`src/rtl/instr_sequencer.sv`:
```
// instr_sequencer
//   Initiator-side sequencer for the CPU controller start/waiting handshake.
//   Holds a loadable program memory of 16-bit instructions, presents one at a
//   time on instr_o, pulses start_o, tracks waiting_i through acceptance and
//   completion, then advances the PC. Opcode 3'b111 is HALT and is never issued.
//
//   State table
//   state   | meaning
//   --------+-------------------------------------------------------------
//   S_IDLE  | waiting for go_i; program memory writable
//   S_FETCH | one cycle; latch mem[pc] into instr, decode HALT
//   S_ISSUE | start_o high, waiting for controller to drop waiting_i
//   S_EXEC  | start_o low, waiting for controller to raise waiting_i
//   S_HALT  | program finished (HALT opcode or last address); done_o high
//   S_ERR   | handshake timeout; err_o high, pc/instr hold faulting values
//
// Ports
//   clk_i, rst_ni     clock (rising edge), async active-low reset
//   go_i              start execution at address 0 (from IDLE/HALT/ERR)
//   abort_i           force IDLE on next edge, priority over everything
//   prog_we_i/addr/wdata  program memory write port (ignored while busy)
//   waiting_i         controller idle indication (1 = idle/done)
//   instr_o, pc_o     current instruction and its address
//   start_o           registered request to the controller
//   busy_o/done_o/err_o  decoded from the state register
//   retired_o         completed instruction count, saturating at 255
module instr_sequencer #(
  parameter int DEPTH   = 32,
  parameter int AW      = 5,
  parameter int TIMEOUT = 15
) (
  input  logic          clk_i,
  input  logic          rst_ni,
  input  logic          go_i,
  input  logic          abort_i,
  input  logic          prog_we_i,
  input  logic [AW-1:0] prog_addr_i,
  input  logic [15:0]   prog_wdata_i,
  input  logic          waiting_i,
  output logic [15:0]   instr_o,
  output logic          start_o,
  output logic [AW-1:0] pc_o,
  output logic          busy_o,
  output logic          done_o,
  output logic          err_o,
  output logic [7:0]    retired_o
);

  localparam int            TW      = $clog2(TIMEOUT + 1);
  localparam logic [TW-1:0] TMO_MAX = TW'(TIMEOUT);
  localparam logic [AW-1:0] PC_LAST = AW'(DEPTH - 1);
  localparam logic [2:0]    OP_HALT = 3'b111;

  typedef enum logic [2:0] {
    S_IDLE,
    S_FETCH,
    S_ISSUE,
    S_EXEC,
    S_HALT,
    S_ERR
  } state_e;

  state_e        state_q, state_d;
  logic [AW-1:0] pc_q, pc_d;
  logic [15:0]   instr_q, instr_d;
  logic          start_q, start_d;
  logic [7:0]    retired_q, retired_d;
  logic [TW-1:0] tmo_q, tmo_d;

  logic [15:0]   mem_q [DEPTH];
  logic [15:0]   fetched;
  logic          mem_we;

  // Program memory: no reset, writable only when not executing.
  assign mem_we  = prog_we_i &&
                   ((state_q == S_IDLE) || (state_q == S_HALT) || (state_q == S_ERR));
  assign fetched = mem_q[pc_q];

  always_ff @(posedge clk_i) begin
    if (mem_we) begin
      mem_q[prog_addr_i] <= prog_wdata_i;
    end
  end

  always_ff @(posedge clk_i or negedge rst_ni) begin
    if (!rst_ni) begin
      state_q   <= S_IDLE;
      pc_q      <= '0;
      instr_q   <= 16'h0000;
      start_q   <= 1'b0;
      retired_q <= 8'd0;
      tmo_q     <= '0;
    end else begin
      state_q   <= state_d;
      pc_q      <= pc_d;
      instr_q   <= instr_d;
      start_q   <= start_d;
      retired_q <= retired_d;
      tmo_q     <= tmo_d;
    end
  end

  always_comb begin
    state_d   = state_q;
    pc_d      = pc_q;
    instr_d   = instr_q;
    start_d   = start_q;
    retired_d = retired_q;
    tmo_d     = tmo_q;

    if (abort_i) begin
      // pc, instr and retired deliberately hold so the host can inspect them.
      state_d = S_IDLE;
      start_d = 1'b0;
    end else begin
      unique case (state_q)
        S_IDLE, S_HALT, S_ERR: begin
          if (go_i) begin
            pc_d      = '0;
            retired_d = 8'd0;
            state_d   = S_FETCH;
          end
        end
        S_FETCH: begin
          instr_d = fetched;
          tmo_d   = '0;
          if (fetched[15:13] == OP_HALT) begin
            state_d = S_HALT;
          end else begin
            state_d = S_ISSUE;
            start_d = 1'b1;
          end
        end
        S_ISSUE: begin
          // Acceptance is waiting_i going low; a stale high is never completion.
          if (!waiting_i) begin
            state_d = S_EXEC;
            start_d = 1'b0;
            tmo_d   = '0;
          end else if (tmo_q == TMO_MAX) begin
            state_d = S_ERR;
            start_d = 1'b0;
          end else begin
            tmo_d = tmo_q + 1'b1;
          end
        end
        S_EXEC: begin
          if (waiting_i) begin
            if (retired_q != 8'hFF) begin
              retired_d = retired_q + 8'd1;
            end
            if (pc_q == PC_LAST) begin
              state_d = S_HALT;
            end else begin
              pc_d    = pc_q + 1'b1;
              state_d = S_FETCH;
            end
          end else if (tmo_q == TMO_MAX) begin
            state_d = S_ERR;
          end else begin
            tmo_d = tmo_q + 1'b1;
          end
        end
        default: begin
          state_d = S_IDLE;
          start_d = 1'b0;
        end
      endcase
    end
  end

  assign instr_o   = instr_q;
  assign start_o   = start_q;
  assign pc_o      = pc_q;
  assign retired_o = retired_q;
  assign busy_o    = (state_q == S_FETCH) || (state_q == S_ISSUE) || (state_q == S_EXEC);
  assign done_o    = (state_q == S_HALT);
  assign err_o     = (state_q == S_ERR);

endmodule
```
`config.mk`:
```
export PLATFORM = ihp-sg13g2
export DESIGN_NAME = instr_sequencer
export DESIGN_NICKNAME = d
export VERILOG_FILES = /design/src/rtl/instr_sequencer.sv
export SDC_FILE = /design/constraint.sdc
export NUM_CORES = 1
export LEC_CHECK = 0
export ABC_CLOCK_PERIOD_IN_PS = 3330
export BUFFER_PORTS_ARGS = -buffer_cell sg13g2_buf_2
export CORE_AREA = 18 18 327 330
export DETAILED_ROUTE_END_ITERATION = 16
export DIE_AREA = 0 0 345 348
export PLACE_DENSITY = 0.72
export REMOVE_ABC_BUFFERS = 1
export SLEW_MARGIN = 10
export SYNTH_ARGS = -nofsm -noshare
export SYNTH_HDL_FRONTEND = slang
export SYNTH_SLANG_ARGS = --single-unit
```
`constraint.sdc`:
```
create_clock -name clk_i -period 3.33 [get_ports clk_i]
set_clock_uncertainty 0.15 [all_clocks]
set_input_delay 0.333 -clock clk_i [delete_from_list [all_inputs] [get_ports clk_i]]
set_output_delay 0.333 -clock clk_i [all_outputs]
set_load 0.005 [all_outputs]
```
# Word-level counts from Yosys, hierarchy flattened
# Memories as Yosys holds them, arrays and structs flattened.
# Cells that the tools add are included.
# W data, S select, Z words.
[classes] n_bitwise=1 addsub=3 n_eq_ne=18 n_reduce_logical=15 mux=27
[ops] operator="$mux W8" count=3
[ops] operator="$mux W3" count=7
[ops] operator="$pmux W8 S2" count=1
[ops] operator="$mux W5" count=3
[ops] operator="$mux W4" count=3
[ops] operator="$pmux W3 S4" count=1
[ops] operator="$pmux W4 S3" count=1
[ops] operator="$ne A2 B2 Y1 const B" count=5
[ops] operator="$pmux W5 S2" count=1
[ops] operator="$reduce_and A5 Y1" count=2
[ops] operator="$eq A3 B3 Y1 const B" count=3
[ops] operator="$add A8 B1 Y8 const B" count=1
[ops] operator="$ne A8 B8 Y1 const B" count=1
[ops] operator="$eq A3 B2 Y1 const B" count=2
[ops] operator="$mux W1" count=6
[ops] operator="$ne A3 B3 Y1 const B" count=2
[ops] operator="$reduce_and A3 Y1" count=2
[ops] operator="$add A5 B1 Y5 const B" count=1
[ops] operator="$eq A5 B5 Y1 const B" count=1
[ops] operator="$add A4 B1 Y4 const B" count=1
[ops] operator="$eq A4 B4 Y1 const B" count=1
[ops] operator="$logic_or A1 B1 Y1" count=4
[ops] operator="$ne A4 B4 Y1 const B" count=1
[ops] operator="$reduce_or A4 Y1" count=1
[ops] operator="other kinds (10)" count=10
[word_totals] register_bits=37 elab_cells=71 memories=1 ramBits=512 inputBits=27
[mem_list] memory="mem_q" words=32 word_bits=16 read_ports=1 rd_ports_with_merged_regs=0 wr=1 line="70" text="logic [15:0] mem_q [DEPTH];"

# Logic depth before layout (Yosys ltp)
# Gate-level depths: netlist of run 1.
[depth] depth_word=6 depth_mapped=11 mapped_depth_nobuf=6

# Worst setup path after synthesis of run 1
# No wires, ideal clock.
[synth_timing] path_kind="flip-flop to flip-flop" startpoint="reg pc_q[0] (netlist: pc_o[0])" endpoint="reg instr_q[4] (netlist: instr_o[4])" path_stages_with_launch=8 period_less_slack_ns=1.523 required_ns=3.058 n_path_buf=3 slack_ns=1.807 arrival_time_ns=1.251 cell_sequence="dfrbpq_1 buf_4 buf_8 buf_2 mux4_1 mux4_1 mux2_1 mux2_1"
[synth_via] elab_chain_cells=1
[synth_lines] element="start, declared" line="64" text="logic [AW-1:0] pc_q, pc_d;"
[synth_lines] element="start signal, assigned" line="95" text="pc_q <= pc_d;"
[synth_lines] element="$mem_v2 Z32 W16"
[synth_lines] element="end signal, assigned" line="96" text="instr_q <= instr_d;"
[synth_lines] element="end, declared" line="65" text="logic [15:0] instr_q, instr_d;"
# Every way passes these cells.
# A chain may end at the register's enable or synchronous reset.

# Final worst setup path of run 1
[layout_timing] startpoint="reg pc_q[1] (netlist: pc_o[1])" endpoint="reg instr_q[6] (netlist: instr_o[6])"
# The elaborated chain is that of the path after synthesis.

==> metrics.md, run 1 <==
| Metric | Value |
|---|---|
| Detailed Routing Iterations Pass 1 | `4` |
| Gate power share | `0.114` |
| Cell mode on critical path | `buf_1` |
| Startpoint Class | `flop` |
| R2r setup slk | `about 1100 ps` |
| Main area contributors after synthesis | `dfrbpq_1 56%, mux2_1 21%, mux4_1 11%, buf_8 2.3%, buf_16 1.7%` |
| FMAX | `around 440 MHz` |
| Synth Cell Area | `just under 0.05 mm^2` |
| First-pass GRT wire length | `about 130 mm` |
| Overflow after GRT | `0` |
| Fin crit share | `0.684` |
| Syn avg cell area | `between 20 and 30 um^2` |
| #FFs+latches synth | `approximately 550` |
| Post-synth top area share | `0.559` |
| Area grow syn2layout | `14.5%` |
| Final worst slack | `~1100 ps` |
| Critical Path RT | `3390 ps` |
| Gr busiest metal | `Metal2` |
| CP Capture Point | `instr_o[6]` |
| Worst r2r dst | `instr_o[6]` |
| Final core occ | `0.576` |
| CTS Sinks | `549` |
| Iter 0 DRT Violations | `~550` |
| Post-route cell area | `around 0.055 mm^2` |
| Metal3 Usage GRT | `0.158` |
| Multi-input gate area | `0.0179 mm^2` |
| Skew-Pair Late Insertion Delay | `between 300 and 400 ps` |
| Fraction of synthesized area in multiplexers | `0.319` |
| Critical path launch point | `pc_o[1]` |
| Initial antenna violation count | `0` |
| Delay-heaviest family, CP | `buffers and inverters` |
| Post-DRT Antenna Nets | `0` |
| Arrival @ worst endpoint | `approximately 2300 ps` |
| Max_cap viols | `0` |
| Endpoint class of the critical path | `flop` |
| DRC violations left | `0` |
| Xor and xnor area share after synthesis | `0.000302` |
| RSZ-0062 raised after global routing | `no` |
| Reg power frac | `0.572` |
| Ys Warns | `1` |
| Die Wd | `345 um` |
| Routed len/inst | `36.0 um` |
| Switching portion of total power | `0.170` |
| Hold Fails Final Rpt | `0` |
| Complex-gate fraction of the synthesized area | `0.0169` |
| Failing checks | `fanout limit` |
| Die area | `roughly 0.12 mm^2` |
| Max-fanout violation count | `1` |
| Taps Inserted | `0` |
| Clock power share | `0.314` |
| Setup repair bufs after CTS | `0` |
| Share of cells above drive strength 1 | `0.0790` |
| Most frequent cell after synthesis | `mux2_1` |
| Internal power | `16.6 mW` |
| Worst vdd ir | `0.00637 V` |
| Routability cong. | `0.446` |
| Largest family of logic cells by synthesized area | `multiplexers` |
| Ant diodes | `0` |
| Simple-gate share of the synthesized area | `0.0349` |
| DRT Wirelength | `about 87 mm` |
| Gr usage total | `0.0939` |
| Initial Utilization | `0.503` |
| Commonest cells in the netlist | `556 x mux2_1, 549 x dfrbpq_1, 138 x mux4_1` |
| Crit Reg-Reg Startpoint | `pc_o[1]` |
| Net Switching | `3.41 mW` |
| Leading area contributor after synthesis | `dfrbpq_1` |
| Synth cell types | `34` |
| Critical path buffers and inverters | `3` |
| CTS tree | `built` |
| Crit-path slowest cell | `dfrbpq_1` |
| Vias in the first global route | `16349` |
| CTS Buf Count | `86` |
| Clock root buffer | `buf_16` |
| Metal4 usage | `0.00256` |
| DP Area | `around 0.051 mm^2` |
| Cell breakdown of the critical path | `buf_1, buf_1, buf_1, mux4_1, mux4_1, and2_1, a21oi_1, o21ai_1` |
| Tmin final | `roughly 2300 ps` |
| Fill count | `between 4000 and 5000` |
| Sequential cell area | `between 0.02 and 0.03 mm^2` |
| Clock-pin slew on the worst setup and hold paths | `~20 ps` |
| Vias per cell | `6.14` |
| Slowest stage delay, CP | `390 ps` |
| Dpl hpwl | `between 60 and 70 mm` |
| Clock buffer depth | `3` |
| Layout Nets | `approximately 2400` |
| Post-Syn Instances | `1737` |
| Min-delay src | `prog_wdata_i[6]` |
| Worst slew pin tran | `about 520 ps` |
| Synth Flop Type | `dfrbpq_1` |
| Pin count of the biggest net entering global routing | `17` |
| Crit Path Category | `reg -> reg` |
| Setup violators final | `0` |
| Metal2 usage | `0.221` |
| Slew headroom | `0.792` |
| Post-synthesis sequential area ratio | `0.559` |
| Lkg Pwr | `between 2000 and 3000 nW` |
| Input/output buffers | `59` |
| R2R cell count | `8` |
| Via count | `14834` |
| PD cells | `363 mW/mm^2` |
| Max Slew Vio Count | `0` |
| Crit path depth | `8` |
| CP Max Fanout | `8` |
| Min-delay worst type | `in -> reg` |
| Hold_buf cts | `0` |
| Outcome | `finished, violations left` |
| CTS resizes | `0` |
| Row count | `82` |
| I/O pins | `60` |
| Core area | `0.0957 mm^2` |
| Die height | `~350 um` |
| Htree depth | `4` |
| Setup slack after placement | `between 900 and 1000 ps` |
| WHS Path Cells | `2` |
-- metal layers --
| layer | wire [um] | vias to the layer above |
|---|---|---|
| Metal1 | - | 7729 |
| Metal3 | 39800 | 204 |
| Metal5 | 0 | - |
| Metal4 | 1730 | 0 |
| Metal2 | 45300 | 6901 |
-- kinds of logic (layout without fill, tap and decap cells) --
family / Yosys count / in the layout
AO/OA/AOI/OAI: 85 / 85
XOR/XNOR: 1 / 1
buffers and inverters: 222 / 391
flip-flops: 549 / 549
multiplexers: 694 / 694
other: 1 / 512
AND/OR/NAND/NOR: 185 / 185
-- placed cells by master (no fill, tap or decap), types with 10 or more instances in the layout --
cell type and instances:
nand3_1 15, nor2_1 36, tiehi 512, nand2b_1 20, o21ai_1 38, mux4_1 138
nor3_2 10, buf_16 97, and2_1 14, buf_2 78, inv_1 13, nand2_1 46
nor2b_1 17, dfrbpq_1 549, a21oi_1 33, buf_1 201, mux2_1 556
-- power groups by stage --
stage | combinational, mW | sequential [mW] | clock (mW)
2_1_floorplan | 1.93 | 11.4 | 0
3_3_place_gp | 2.22 | 11.5 | 0
3_5_place_dp | 2.26 | 11.5 | 0
4_1_cts | 2.28 | 11.5 | 6.32
5_1_grt | 2.47 | 11.6 | 6.56
6_report | 2.28 | 11.5 | 6.29
-- final cells by class --
type	instances	share of cell area
flip-flops and latches	549	0.488
inverters	13	0.00128
clock buffers	98	0.0802
repair buffers	280	0.0395
multi-input cells	965	0.324
tie cells	512	0.0674
-- how the worst min path moves through the flow --
| stage | end | slack (ps) |
|---|---|---|
| after floorplan | instr_o[0] | 120 |
| after global placement | instr_o[2] | 120 |
| after detailed placement | instr_o[2] | 130 |
| after CTS | mem_q[25][6] | 1 |
| after global routing | mem_q[25][6] | 4 |
| final | mem_q[25][6] | 60 |
-- registers in the layout, indices dropped and copies added (netlist names) --
name,count
retired_o,8
tmo_q,4
start_o,1
instr_o,16
pc_o,5
state_q,3
mem_q,512
-- stage by stage --
stage	hold slack, ps	TNS [ps]	std cells	total power [mW]
2_1_floorplan	120	-31050	2039	13.3
4_1_cts	1.29	0	2417	20.1
3_5_place_dp	128	0	2319	13.8
3_3_place_gp	123	0	2319	13.7
5_1_grt	3.69	0	2417	20.6
6_report	61.6	0	2417	20.0
(Power assumes the default switching activity.)
==> inputs of run 2 (changes only) <==
Settings changed: ABC_CLOCK_PERIOD_IN_PS 3330 to 2300.
Clock period 3.33 ns to 2.3 ns, I/O delays scaled along.
==> run 2 against run 1 <==
  * Register-to-register slack got worse by 720 ps
  * Sequential power up 44%
  * The flow still finishes with violations (fanout limit)
  * Clock power rose by 45%
  * Via count rose by 2.9%
  * Wire length up 2.3%
  * Global-route usage increased by 0.18 points
  * First-iteration DRC count up 19%
  * Fmax up 16%
  * Total power is 45% higher
  * Setup slack lost 720 ps
  * Critical path depth unchanged
  * Cell count rose by 2.6%
==> metrics.md, run 2 (same netlist as run 1, synthesis figures left out) <==
| Metric | Value |
|---|---|
| Slew headroom | `0.825 (+0.0330)` |
| Fin crit share | `0.854 (+0.170)` |
| Max reg flops | `512 (unchanged)` |
| Layout Nets | `2496 (+2.5%)` |
| Vias in the first global route | `16723 (+2.3%)` |
| First-pass GRT wire length | `132 mm (+1.9%)` |
| Setup repair bufs after CTS | `0 (unchanged)` |
| Endpoint class of the critical path | `flop` |
| Clock buffer depth | `3 (unchanged)` |
| DRC violations left | `0 (unchanged)` |
| Overflow after GRT | `0 (unchanged)` |
| Crit Path Category | `reg -> reg` |
| Hold Fails Final Rpt | `0 (unchanged)` |
| Most common cell after layout, fill and taps aside | `mux2_1` |
| Max_cap viols | `0 (unchanged)` |
| Vias per cell | `6.16 (+0.30%)` |
| DRT Wirelength | `88.9 mm (+2.3%)` |
| CTS tree | `built` |
| Routability cong. | `0.456 (+2.4%)` |
| Outcome | `finished, violations left` |
| Setup slack after placement | `304 ps (-661 ps)` |
| CP Max Fanout | `8 (unchanged)` |
| Detailed Routing Iterations Pass 1 | `4 (unchanged)` |
| Lkg Pwr | `2890 nW (-1.3%)` |
| Post-DRT Antenna Nets | `0 (unchanged)` |
| Startpoint Class | `flop` |
| Via count | `15260 (+2.9%)` |
| Ant diodes | `0 (unchanged)` |
| I/O pins | `60 (unchanged)` |
| Clock-pin slew on the worst setup and hold paths | `30 ps (about the same)` |
| CTS resizes | `0 (unchanged)` |
| Row count | `82 (unchanged)` |
| Die height | `348 um (unchanged)` |
| Non-filler cells, final | `2479 (+2.6%)` |
| CTS Sinks | `549 (unchanged)` |
| Worst hold-check slack | `99.6 ps (+38.0 ps)` |
| Worst vdd ir | `0.00903 V (+42%)` |
| CTS Buf Count | `86 (unchanged)` |
| Largest Register | `mem_q` |
| Post-route cell area | `0.0560 mm^2 (+1.6%)` |
| Setup_tns | `0 ps (unchanged)` |
| Initial antenna violation count | `0 (unchanged)` |
| Initial Utilization | `0.503 (unchanged)` |
| Max-fanout violation count | `1 (unchanged)` |
| Dpl hpwl | `66.6 mm (+2.5%)` |
| DP Area | `0.0513 mm^2 (+1.1%)` |
| Die Wd | `345 um (unchanged)` |
| Min-delay worst type | `in -> reg` |
| RSZ-0062 raised after global routing | `no` |
| Setup violators final | `0 (unchanged)` |
| Placed cells | `2361 (+1.8%)` |
| Core area | `0.0957 mm^2 (unchanged)` |
| Taps Inserted | `0 (unchanged)` |
| Routed len/inst | `35.9 um (-0.25%)` |
| Max Slew Vio Count | `0 (unchanged)` |
| Pin count of the biggest net entering global routing | `17 (unchanged)` |
| Final core occ | `0.586 (+0.00927)` |
| Critical Path RT | `2340 ps (-1050 ps)` |
| PD cells | `519 mW/mm^2 (+43%)` |
| Area grow syn2layout | `16.4%` |
| Fill count | `4545 (-0.70%)` |
| FMAX | `509 MHz (+16%)` |
| Most frequent cells in the layout | `556 x mux2_1, 549 x dfrbpq_1, 512 x tiehi, 207 x buf_1, 138 x mux4_1` |
| Gr usage total | `0.0956 (+0.00176)` |
| Clock root buffer | `buf_16` |
| Worst slew pin tran | `438 ps (-82.7 ps)` |
| Iter 0 DRT Violations | `657 (+19%)` |
| Htree depth | `4 (unchanged)` |
| Share of cells above drive strength 1 | `0.0916 (+0.0125)` |
| Tmin final | `1970 ps (-313 ps)` |
| Input/output buffers | `59 (unchanged)` |
| Failing checks | `fanout limit` |
| Skew-Pair Late Insertion Delay | `330 ps (about the same)` |
| Final worst slack | `335 ps (-717 ps)` |
| Die area | `0.120 mm^2 (unchanged)` |
| Pwr Total | `29.1 mW (+45%)` |
| Arrival @ worst endpoint | `2000 ps (-330 ps)` |
[run 2: cell types whose count changed in the layout (fill, tap and decap cells not counted)]
cell | previous run | this run
buf_8 | 1 | 10
buf_4 | 1 | 12
buf_2 | 78 | 94
dlygate4sd3_1 | 0 | 20
buf_1 | 201 | 207
[run 2: final cells by class]
cell class                      count  area [um^2]  share of cell area
Sequential cell                   549        26900               0.480
Inverter                           13         70.8             0.00126
Multi-Input combinational cell    965        17900               0.319
Tie cell                          512         3720              0.0663
Clock buffer                       98         4420              0.0789
Timing Repair Buffer              342         3070              0.0548
[run 2: final timing paths]
path / from / endpoint / slack, ps / depth (start not counted)
worst max-delay path: pc_o[2] / start_o / 330 / 8
max in group asynchronous: rst_ni / instr_o[11] / 1140 / 4
min in group asynchronous: rst_ni / pc_o[3] / 370 / 2
worst min register to register: instr_o[10] / instr_o[10] / 130 / 2
worst max register to register: pc_o[2] / start_o / 330 / 8
worst min-delay path: prog_addr_i[1] / mem_q[28][10] / 100 / 3
[run 2: critical path, stage by stage, from the launching register on]
cell and delay [ps]:
dfrbpq_1 330, buf_4 220, buf_1 180, mux2_1 220
mux4_1 200, a22oi_1 150, and2_1 160, nor3_2 60
a221oi_1 150
[run 2: report_power, final]
group | internal (mW) | switching, mW
combinational | 2.13 | 1.25
clock | 6.15 | 2.95
sequential | 15.8 | 0.778
total | 24.1 | 4.98
[run 2: routing by layer]
layer	vias to the layer above	track usage	wire length, um
Metal5	-	0	22
Metal4	5	0.00100	1290
Metal3	197	0.161	41100
Metal2	7217	0.226	46500
Metal1	7841	-	-
[run 2: timing repair]
item,4_1_cts,5_1_grt
hold buffers,19,1
setup endpoints to repair,0,0
hold endpoints to repair,68,2
